--- src/rtl/unstriping_pkg.sv ---
`default_nettype none
// ---------------------------------------------------------------------------
// unstriping_pkg : shared types and constants for the lane re-merge block
// Revision 1.0
// ---------------------------------------------------------------------------
package unstriping_pkg;

    localparam int DATA_W_DEF = 32;

    typedef enum logic {
        LANE0 = 1'b0,
        LANE1 = 1'b1
    } lane_sel_t;

    localparam logic [DATA_W_DEF-1:0] DATA_OUT_RST = '0;

endpackage
`default_nettype wire

--- src/rtl/unstriping_lane_fifo.sv ---
`default_nettype none
// ---------------------------------------------------------------------------
// lane_fifo : synchronous per-lane FIFO, simultaneous push/pop legal when full
// Revision 1.0
// ---------------------------------------------------------------------------
module lane_fifo #(
    parameter int DATA_W = 32,
    parameter int DEPTH  = 4
) (
    input  logic                     clk_i,
    input  logic                     rst_i,
    input  logic                     push_i,
    input  logic                     pop_i,
    input  logic [DATA_W-1:0]        wdata_i,
    output logic [DATA_W-1:0]        rdata_o,
    output logic                     full_o,
    output logic                     empty_o,
    output logic [$clog2(DEPTH):0]   count_o
);

    localparam int AW = $clog2(DEPTH);
    localparam int CW = AW + 1;

    logic [DATA_W-1:0] mem_q [DEPTH];
    logic [AW-1:0]     wptr_q;
    logic [AW-1:0]     rptr_q;
    logic [CW-1:0]     count_q;
    logic              w_do_push;
    logic              w_do_pop;

    assign full_o  = (count_q == CW'(DEPTH));
    assign empty_o = (count_q == '0);
    assign count_o = count_q;
    assign rdata_o = mem_q[rptr_q];

    // A pop frees the slot a same-cycle push needs, so full only blocks an unpopped push
    assign w_do_pop  = pop_i && !empty_o;
    assign w_do_push = push_i && (!full_o || w_do_pop);

    always_ff @(posedge clk_i) begin
        if (rst_i) begin
            wptr_q  <= '0;
            rptr_q  <= '0;
            count_q <= '0;
        end else begin
            if (w_do_push) begin
                wptr_q <= wptr_q + AW'(1);
            end
            if (w_do_pop) begin
                rptr_q <= rptr_q + AW'(1);
            end
            case ({w_do_push, w_do_pop})
                2'b10:   count_q <= count_q + CW'(1);
                2'b01:   count_q <= count_q - CW'(1);
                default: count_q <= count_q;
            endcase
        end
    end

    always_ff @(posedge clk_i) begin
        if (w_do_push) begin
            mem_q[wptr_q] <= wdata_i;
        end
    end

endmodule
`default_nettype wire

--- src/rtl/unstriping.sv ---
`default_nettype none
// ---------------------------------------------------------------------------
// unstriping : merges two striped lanes back into one in-order word stream
// Revision 1.0
// ---------------------------------------------------------------------------
module unstriping
    import unstriping_pkg::*;
#(
    parameter int DATA_W = DATA_W_DEF,
    parameter int DEPTH  = 4
) (
    input  logic              clk_2f,
    input  logic              reset,
    input  logic [DATA_W-1:0] lane_0,
    input  logic              valid_0,
    input  logic [DATA_W-1:0] lane_1,
    input  logic              valid_1,
    output logic [DATA_W-1:0] data_out,
    output logic              valid_out,
    output logic              overflow_0,
    output logic              overflow_1
);

    localparam int CW = $clog2(DEPTH) + 1;

    lane_sel_t         sel_q, sel_d;
    logic [DATA_W-1:0] data_out_q, data_out_d;
    logic              valid_out_q, valid_out_d;
    logic              overflow_0_q, overflow_0_d;
    logic              overflow_1_q, overflow_1_d;

    logic [DATA_W-1:0] w_rdata_0, w_rdata_1;
    logic              w_full_0, w_full_1;
    logic              w_empty_0, w_empty_1;
    logic [CW-1:0]     w_cnt_0, w_cnt_1;
    logic              w_push_0, w_push_1;
    logic              w_pop_0, w_pop_1;

    lane_fifo #(.DATA_W(DATA_W), .DEPTH(DEPTH)) u_fifo_0 (
        .clk_i   (clk_2f),
        .rst_i   (reset),
        .push_i  (w_push_0),
        .pop_i   (w_pop_0),
        .wdata_i (lane_0),
        .rdata_o (w_rdata_0),
        .full_o  (w_full_0),
        .empty_o (w_empty_0),
        .count_o (w_cnt_0)
    );

    lane_fifo #(.DATA_W(DATA_W), .DEPTH(DEPTH)) u_fifo_1 (
        .clk_i   (clk_2f),
        .rst_i   (reset),
        .push_i  (w_push_1),
        .pop_i   (w_pop_1),
        .wdata_i (lane_1),
        .rdata_o (w_rdata_1),
        .full_o  (w_full_1),
        .empty_o (w_empty_1),
        .count_o (w_cnt_1)
    );

    always_comb begin
        // Only the in-order lane may pop; the other lane waits even if it has data
        w_pop_0      = (sel_q == LANE0) && !w_empty_0;
        w_pop_1      = (sel_q == LANE1) && !w_empty_1;
        w_push_0     = valid_0 && (!w_full_0 || w_pop_0);
        w_push_1     = valid_1 && (!w_full_1 || w_pop_1);
        sel_d        = sel_q;
        data_out_d   = DATA_W'(DATA_OUT_RST);
        valid_out_d  = 1'b0;
        overflow_0_d = overflow_0_q || (valid_0 && !w_pop_0 && (w_cnt_0 == CW'(DEPTH)));
        overflow_1_d = overflow_1_q || (valid_1 && !w_pop_1 && (w_cnt_1 == CW'(DEPTH)));
        if (w_pop_0) begin
            data_out_d  = w_rdata_0;
            valid_out_d = 1'b1;
            sel_d       = LANE1;
        end else if (w_pop_1) begin
            data_out_d  = w_rdata_1;
            valid_out_d = 1'b1;
            sel_d       = LANE0;
        end
    end

    always_ff @(posedge clk_2f) begin
        if (reset) begin
            sel_q        <= LANE0;
            data_out_q   <= DATA_W'(DATA_OUT_RST);
            valid_out_q  <= 1'b0;
            overflow_0_q <= 1'b0;
            overflow_1_q <= 1'b0;
        end else begin
            sel_q        <= sel_d;
            data_out_q   <= data_out_d;
            valid_out_q  <= valid_out_d;
            overflow_0_q <= overflow_0_d;
            overflow_1_q <= overflow_1_d;
        end
    end

    assign data_out   = data_out_q;
    assign valid_out  = valid_out_q;
    assign overflow_0 = overflow_0_q;
    assign overflow_1 = overflow_1_q;

endmodule
`default_nettype wire

--- config.mk ---
export PLATFORM = ihp-sg13g2
export DESIGN_NAME = unstriping
export DESIGN_NICKNAME = d
export VERILOG_FILES = /design/src/rtl/unstriping_pkg.sv /design/src/rtl/unstriping_lane_fifo.sv /design/src/rtl/unstriping.sv
export SDC_FILE = /design/constraint.sdc
export NUM_CORES = 1
export LEC_CHECK = 0
export BUFFER_PORTS_ARGS = -buffer_cell sg13g2_buf_2
export CORE_MARGIN = 20
export CORE_UTILIZATION = 53
export DETAILED_ROUTE_END_ITERATION = 6
export GPL_ROUTABILITY_DRIVEN = 0
export PLACE_DENSITY_LB_ADDON = 0.12
export SLEW_MARGIN = 20
export SYNTH_ARGS = -nofsm -noshare
export SYNTH_HDL_FRONTEND = slang
export SYNTH_SLANG_ARGS = --single-unit
export TNS_END_PERCENT = 30
--- constraint.sdc ---
create_clock -name clk_2f -period 1.18 [get_ports clk_2f]
set_input_delay 0.059 -clock clk_2f [delete_from_list [all_inputs] [get_ports clk_2f]]
set_output_delay 0.059 -clock clk_2f [all_outputs]
set_load 0.02 [all_outputs]
==> results of run 1 <==
-- metrics by stage --
stage | std cells | area, µm² | hold WS, ps | setup TNS (ps) | power [mW]
final | 1483 | 32200 | 52.1 | 0 | 31.7
after floorplan | 1201 | 27300 | 188 | -4.88 | 22.0
after global placement | 1349 | 28700 | 275 | 0 | 23.1
after CTS | 1466 | 31800 | -43.3 | -2.10 | 31.8
after detailed placement | 1349 | 28700 | 273 | -0.822 | 23.2
after global routing | 1483 | 32200 | 27.4 | -2450 | 32.8
-- critical path: stages (launching register included) --
cell	delay, ps
dfrbpq_2	190
nand2b_1	80
o21ai_1	110
buf_2	120
nor3_2	160
buf_8	140
buf_8	90
mux2_1	160
-- power by group --
part	internal, mW	switching, mW	total [mW]
logic	2.74	1.41	4.15
registers	18.2	0.997	19.1
clock network	5.47	2.97	8.44
total	26.4	5.38	31.7
-- worst max path at each step --
stage	from	end	slack, ps	cells after the start
after floorplan	u_fifo_0.count_o[0]	u_fifo_0.mem_q[0][10]	-0.2	8
after global placement	sel_q	u_fifo_0.mem_q[3][18]	30	7
after detailed placement	sel_q	u_fifo_0.mem_q[3][25]	-0.8	7
after CTS	sel_q	u_fifo_1.mem_q[3][8]	-2	7
after global routing	sel_q	u_fifo_1.mem_q[3][14]	-70	7
final	sel_q	u_fifo_1.mem_q[3][6]	5	7
-- cell type report --
class                      instances  area, µm²  share of cell area [%]
clock buffer                      49       2030                    6.30
clock inverter                     1       7.26                  0.0226
inverter                          40        218                   0.677
multi-input combinational        477       8570                    26.6
sequential                       310      15200                    47.2
tie                              310       2250                    7.00
timing repair buffer             296       3890                    12.1
-- what timing repair did --
item | CTS | global route
hold buffers | 65 | 1
setup endpoints to repair | 18 | 203
hold endpoints to repair | 264 | 4
gates resized for setup | 1 | 25
setup buffers | 2 | 16
pin swaps | 2 | 8
-- sequential cells by signal, summed over array words and instances, names as in the netlist, 3 cells and up, named ones only --
name	cells
data_out	32
u_fifo_0.count_o	3
u_fifo_0.mem_q	128
u_fifo_1.count_o	3
u_fifo_1.mem_q	128
-- cell usage in the layout (no fill, tap or decap), types with 6 or more instances in the layout --
cell type and count:
buf_4 9, dfrbpq_1 307, tiehi 310, nand2_1 37, dlygate4sd3_1 66, mux2_2 6, buf_16 45, mux2_1 252
buf_2 131, buf_1 45, mux4_1 64, inv_1 40, a21oi_1 6, nor2_1 19, buf_8 49, o21ai_1 44
-- cell families (layout without fill, tap and decap cells) --
kind of cell	Yosys count	in the layout	synth area share, %
AOI/OAI and AO/OA	59	59	2.29
and+or+nand+nor	89	89	3.02
buffers and inverters	104	386	5.10
xor gates and xnor gates	7	7	0.406
muxes	322	322	28.5
other	1	310	0.0290
DFF	310	310	60.7
-- routing by layer --
layer | up-vias | wire length (µm) | share of wire [%] | GRT usage [%]
Metal2 | 3560 | 23100 | 56 | 20.5
Metal3 | 57 | 17800 | 43 | 12.9
Metal5 | - | 0 | 0 | 0
Metal4 | 0 | 224 | 0.54 | 0
Metal1 | 4402 | - | - | -
==> flow_summary.ini, run 1 <==
[timing]
slew_headroom_pct = 89.5
fmax_mhz = 851
skew_ps = 9.44
worst_pin_slew_ps = 262
setup_viol = 0
report.final.slew_viol_count = 0
worst_slack_ps = 5.15
drv_fanout = 0
period_needed_ps = 1170
rsz0062_at_grt = yes
hold_viol_final = 0
fin_crit_sh_pct = 99.6

[clocking]
clk_latency_ps = 310
cts.clk_slew.worst_paths_ps = 30
clock_path_buffers = 3
htreeDepth = 3
numClockSinks = 310
cts_root_buffer = buf_8
cts_tree = done
cts_made_buffers = 48

[drt]
ant_nets = 0
wl_um = 41100
drc = 0
first_iter_violations = 309
wl_per_cell_um = 27.7
avgViaCountPerCell = 5.41
vias = 8019
dr.pass1.iters = 4

[synth]
yosys_register_bits = 310
synth_commonest_cells = dfrbpq_1 (310), mux2_1 (252), mux4_1 (64)
syn_area_mm2 = 0.0250
yosysTopAreaCell = dfrbpq_1
yosysMostFrequentCell = dfrbpq_1
synth.distinct_cells = 34
synthFlopType = dfrbpq_1
synth_area_leaders = dfrbpq_1 (61%), mux2_1 (18%), mux4_1 (9.7%)
synth_top_area_share_pct = 60.7
synth_cells = 892
yosys_warnings = 1
avgSynthCellArea_um2 = 28.1
ys_seq_area_share_pct = 60.7

[grt]
grt_pass1_wl_um = 62900
grt_max_degree = 9
track_usage_pct = 8.17
gr-total-overflow = 0
grt_pass1_vias = 8913
antenna_found_initial = 0

[setup_path]
r2r_slack_ps = 5
worstPathArrival_ps = 1360
crit_required_ps = 1370
path_class = reg -> reg
critical_path.max_fanout = 6
crit-reg2reg-launch = sel_q
start_kind = register
ff2ff_path_depth = 7
cp-end-kind = register
worst_r2r_endpoint = u_fifo_1.mem_q[3][6]

[power_and_ir_drop]
p_per_area_mw_per_mm2 = 987
p_leak_nw = 1130
ir_drop_uv = 20300

[floorplan]
die_w_um = 257
rows = 56
initial_core_util_pct = 54.5
die-area_mm2 = 0.0662
io_pins = 103
die_h_um = 257
coreArea_mm2 = 0.0459
taps = 0

[min_path]
hp-class = in -> reg
min_path_cells = 3
min_from = valid_1
min_to = u_fifo_1.count_o[0]

[layout]
final_net_count = 1551
antenna_cells = 0
area_growth_syn_to_layout_pct = 28.5
final_core_util_pct = 70.0
drive_gt1_share_pct = 17.1
fillCellCount = 1942

[placement]
detailedPlace.worstSlack_ps = -0.822
numPortBuffers = 102
dp_hpwl_um = 30100

[run_status]
status = complete, no violations

[job]
max-cap-violations = 0
Power figures use the tool's default switching activity.
==> inputs of run 2 (changes only) <==
--- a/config.mk
+++ b/config.mk
@@ -11,6 +11,7 @@
 export DETAILED_ROUTE_END_ITERATION = 6
 export GPL_ROUTABILITY_DRIVEN = 0
 export PLACE_DENSITY_LB_ADDON = 0.12
+export REMOVE_ABC_BUFFERS = 1
 export SLEW_MARGIN = 20
 export SYNTH_ARGS = -nofsm -noshare
 export SYNTH_HDL_FRONTEND = slang
==> run 2 against run 1 <==
Compared with the run above: cell count down 1.0%; largest cell class unchanged; fmax up 4.9%; combinational power about the same; sequential share of layout area about the same; sequential cell count unchanged; utilization about the same; sequential power about the same; worst setup slack better by 54 ps.
==> flow_summary.ini, run 2 (synthesized netlist as in run 1, its figures left out) <==
[run_status]
status = complete, no violations

[clocking]
cts_tree = done
cts_root_buffer = buf_8
cts.clk_slew.worst_paths_ps = 30
htreeDepth = 3
clk_latency_ps = 300
numClockSinks = 310
cts_made_buffers = 48
clock_path_buffers = 3

[layout]
antenna_cells = 0
drive_gt1_share_pct = 17.0
mostFrequentLayoutCells = tiehi (310), dfrbpq_1 (307), mux2_1 (252)
area_growth_syn_to_layout_pct = 28.4
layout_commonest_cell = tiehi
final_net_count = 1536
final_core_util_pct = 70.0

[drt]
dr.pass1.iters = 4
ant_nets = 0
first_iter_violations = 277
wl_um = 42000
wl_per_cell_um = 28.6
vias = 7909
drc = 0
avgViaCountPerCell = 5.39

[grt]
grt_max_degree = 9
gr-total-overflow = 0
antenna_found_initial = 0
grt_pass1_vias = 9005
track_usage_pct = 8.35
grt_pass1_wl_um = 64000

[timing]
finalSetupTns_ps = 0
hold_slack_ps = 119
slew_headroom_pct = 88.8
period_needed_ps = 1120
worst_slack_ps = 59.6
fin_crit_sh_pct = 94.9
rsz0062_at_grt = yes
worst_pin_slew_ps = 281
fmax_mhz = 893
hold_viol_final = 0
report.final.slew_viol_count = 0
setup_viol = 0
skew_ps = 6.43
drv_fanout = 0

[placement]
dp_hpwl_um = 31200
detailedPlace.worstSlack_ps = -76.4
numPortBuffers = 102

[floorplan]
die-area_mm2 = 0.0662
rows = 56
io_pins = 103
die_h_um = 257
taps = 0
initial_core_util_pct = 54.5
die_w_um = 257
coreArea_mm2 = 0.0459

[min_path]
hp-class = in -> reg
min_from = valid_0
min_path_cells = 5
min_to = u_fifo_0.count_o[0]

[setup_path]
ff2ff_path_depth = 6
start_kind = register
cp-end-kind = register
worstPathArrival_ps = 1310
worst_r2r_endpoint = u_fifo_0.mem_q[3][23]
critical_path.max_fanout = 6
path_class = reg -> reg
crit-reg2reg-launch = u_fifo_0.count_o[1]
crit_required_ps = 1370
r2r_slack_ps = 60

[power_and_ir_drop]
p_leak_nw = 1140
ir_drop_uv = 9980
p_per_area_mw_per_mm2 = 987
p_total_mw = 31.7

[job]
max-cap-violations = 0
==> run 2: timing repair <==
action                                  4_1_cts  5_1_grt
endpoints found under the setup margin       23      167
hold buffers                                 66        0
resized for setup                             3       12
pin swaps                                     0        5
setup buffers                                 0        9
hold endpoints to repair                    263        0
==> run 2: worst max-delay path by stage <==
| stage | cells past startpoint | start | endpoint |
|---|---|---|---|
| after floorplan | 4 | sel_q | u_fifo_1.mem_q[0][0] |
| after global placement | 7 | sel_q | data_out[10] |
| after detailed placement | 7 | sel_q | data_out[10] |
| after CTS | 7 | sel_q | u_fifo_1.mem_q[0][11] |
| after global routing | 7 | sel_q | u_fifo_1.mem_q[0][11] |
| final | 6 | u_fifo_0.count_o[1] | u_fifo_0.mem_q[3][23] |
==> run 2: layer usage <==
metal   wire [µm]  GRT usage (%)  vias to the layer above  share of wire (%)
Metal4        339         0.0132                        0               0.81
Metal1          -              -                     4352                  -
Metal5          0              0                        -                  0
Metal2      23400           20.9                     3499                 56
Metal3      18300           13.3                       58                 43
==> run 2: metrics by stage <==
step	cell area, µm²	cells
CTS	31900	1459
global placement	28800	1343
detailed placement	28800	1343
global route	32100	1468
floorplan	26200	1137
finish	32100	1468
==> run 2: final cells by class <==
cell class | instances | area (µm²)
clock inverters | 1 | 7.26
flip-flops and latches | 310 | 15200
tie cells | 310 | 2250
repair buffers | 281 | 3880
multi-input cells | 477 | 8570
clock buffers | 49 | 2030
inverters | 40 | 220
fillers | 1873 | 13800
==> run 2: critical path: stages, from the launching register on <==
cell and delay [ps]:
dfrbpq_2 180, or2_2 140, o21ai_1 180, or2_1 140
buf_8 110, buf_1 100, mux2_1 160
==> run 2: power by group <==
group	internal [mW]	switching [mW]
registers	18.2	0.985
logic	2.73	1.42
clock network	5.47	2.96
total	26.4	5.37
==> inputs of run 3 (changes only) <==
--- a/config.mk
+++ b/config.mk
@@ -7,7 +7,7 @@
 export LEC_CHECK = 0
 export BUFFER_PORTS_ARGS = -buffer_cell sg13g2_buf_2
 export CORE_MARGIN = 20
-export CORE_UTILIZATION = 53
+export CORE_UTILIZATION = 64
 export DETAILED_ROUTE_END_ITERATION = 6
 export GPL_ROUTABILITY_DRIVEN = 0
 export PLACE_DENSITY_LB_ADDON = 0.12
@@ -15,5 +15,6 @@
 export SLEW_MARGIN = 20
 export SYNTH_ARGS = -nofsm -noshare
 export SYNTH_HDL_FRONTEND = slang
+export SYNTH_HIERARCHICAL = 1
 export SYNTH_SLANG_ARGS = --single-unit
 export TNS_END_PERCENT = 30
==> constraint.sdc (replaced) <==
create_clock -name clk_2f -period 1.4 [get_ports clk_2f]
set_input_delay 0.07 -clock clk_2f [delete_from_list [all_inputs] [get_ports clk_2f]]
set_output_delay 0.07 -clock clk_2f [all_outputs]
set_load 0.02 [all_outputs]
==> run 3 against run 2 <==
Compared with the run above: hold slack lost 100 ps; largest power group unchanged; highest routed layer is now Metal5; non-clock buffer count grew 53; critical path depth grew 5; total power shrank 16%; fmax shrank 24%; combinational power shrank 22%; final area grew 2.2%; largest cell class unchanged; the flow now finishes with violations (setup timing).
==> flow_summary.ini, run 3 <==
[floorplan]
taps = 0
io_pins = 103
die-area_mm2 = 0.0565
die_h_um = 238
coreArea_mm2 = 0.0380
initial_core_util_pct = 65.8
rows = 51
die_w_um = 238

[synth]
synth_cells = 868
yosysTopAreaCell = dfrbpq_1
synth_area_leaders = dfrbpq_1 (61%), mux2_1 (18%), mux4_1 (9.7%)
synth_compound_area_share_pct = 2.25
synth.distinct_cells = 32
synth_xor_area_share_pct = 0.580
yosysMostFrequentCell = dfrbpq_1
synthFlopType = dfrbpq_1
synth_comb_area_leader = multiplexers
synthMuxAreaShare_pct = 28.4
avgSynthCellArea_um2 = 28.8
syn_area_mm2 = 0.0250
synth_top_area_share_pct = 60.7
synthSimpleGateAreaFrac_pct = 3.38
yosys_warnings = 5
synth_commonest_cells = dfrbpq_1 (310), mux2_1 (248), mux4_1 (64)
ys_seq_area_share_pct = 60.7
yosys_register_bits = 310

[clocking]
cts_tree = done
cts.clk_slew.worst_paths_ps = 30
cts_made_buffers = 48
cts_root_buffer = buf_8
numClockSinks = 310
htreeDepth = 3
clk_latency_ps = 310
clock_path_buffers = 3

[placement]
numPortBuffers = 102
dp_hpwl_um = 31200
postPlaceCellArea_mm2 = 0.0286

[run_status]
status = complete, but fails checks
violations = setup timing

[drt]
vias = 8946
drc = 0
avgViaCountPerCell = 5.98
wl_um = 49200
dr.pass1.iters = 4
first_iter_violations = 547
ant_nets = 0
wl_per_cell_um = 32.9

[setup_path]
critical_path.max_fanout = 7
crit_required_ps = 1580
cp_cell_sequence = buf_2 > or2_2 > nor2_1 > a21oi_2 > and2_1 > o21ai_1 > buf_2 > nor2_2 > buf_8 > buf_16 > mux2_1
path_class = reg -> reg
cpMostUsedCell = buf_2
cp_num_buf_inv = 4
cp-end-kind = register
worst_path_max_delay_cell = dfrbpq_2
worstPathArrival_ps = 1650
slowest_delay_ps = 200
crit_family = simple AND/OR/NAND/NOR gates
start_kind = register

[job]
max-cap-violations = 0

[grt]
grt_pass1_wl_um = 67900
track_usage_pct = 10.2
gr-total-overflow = 0
grt_pass1_vias = 9247
grt_max_degree = 9
antenna_found_initial = 0

[timing]
slew_headroom_pct = 86.7
setup_viol = 129
skew_ps = 14.1
worst_slack_ps = -74.1
hold_slack_ps = 16.1
worst_pin_slew_ps = 335
rsz0062_at_grt = yes
report.final.slew_viol_count = 0
period_needed_ps = 1470
drv_fanout = 0
hold_viol_final = 0
fin_crit_sh_pct = 105
fmax_mhz = 678

[layout]
layout_commonest_cell = tiehi
fillCellCount = 1055
drive_gt1_share_pct = 18.6
final_net_count = 1565
post-route-cell-area_mm2 = 0.0328
mostFrequentLayoutCells = tiehi (310), dfrbpq_1 (304), mux2_1 (248)
antenna_cells = 0
area_growth_syn_to_layout_pct = 31.3
final_core_util_pct = 86.3

[min_path]
hp-class = in -> reg

[power_and_ir_drop]
p_total_mw = 26.7
p_leak_nw = 653
ir_drop_uv = 21300
p_per_area_mw_per_mm2 = 812
-- run 3: per-stage QoR --
stage | worst slack (ps) | std cells | setup TNS, ps
floorplan | -737 | 1113 | -157400
global placement | -38.3 | 1339 | -606
detailed placement | -109 | 1339 | -6650
CTS | -18.9 | 1468 | -44.6
global route | -145 | 1497 | -16960
finish | -74.1 | 1497 | -3500
-- run 3: kinds of logic (layout without fill, tap and decap cells) --
logic type,Yosys count,in the layout
xor gates and xnor gates,10,10
and+or+nand+nor,96,96
muxes,320,320
AOI/OAI and AO/OA,55,55
DFF,310,310
buffers and inverters,74,396
other,3,310
-- run 3: final cells by class --
| cell class | instances | area (µm²) | share of cell area (%) |
|---|---|---|---|
| Timing Repair Buffer | 334 | 4570 | 13.9 |
| Inverter | 12 | 83.5 | 0.254 |
| Sequential cell | 310 | 15200 | 46.3 |
| Tie cell | 310 | 2250 | 6.85 |
| Clock inverter | 1 | 7.26 | 0.0221 |
| Clock buffer | 49 | 2030 | 6.17 |
| Multi-Input combinational cell | 481 | 8700 | 26.5 |
-- run 3: worst paths after layout --
path,startpoint,endpoint,slack (ps),cells after the start
setup / recovery,u_fifo_0/count_o[0],u_fifo_0/mem_q[3][25],-70,11
hold reg to reg,overflow_0,overflow_0,290,2
hold / removal,lane_1[7],u_fifo_1/mem_q[0][7],20,2
setup reg to reg,u_fifo_0/count_o[0],u_fifo_0/mem_q[3][25],-70,11
-- run 3: metal layers --
layer	vias to the layer above	global-route usage (%)	wire length (µm)
Metal2	4190	25.9	27100
Metal4	4	0.107	1950
Metal3	293	15.8	20100
Metal5	-	0	20
Metal1	4459	-	-
-- run 3: report_power, final --
part	switching [mW]	internal [mW]	total (mW)
registers	0.974	15.3	16.3
clock network	2.54	4.61	7.15
logic	1.14	2.11	3.24
total	4.65	22.0	26.7
-- run 3: repair_timing --
action | 4_1_cts | 5_1_grt
gates resized for setup | 23 | 56
endpoints found under the setup margin | 201 | 223
pin swaps | 8 | 12
gates cloned | 0 | 0
hold buffers | 65 | 1
setup buffers | 16 | 28
endpoints found under the hold margin | 251 | 4
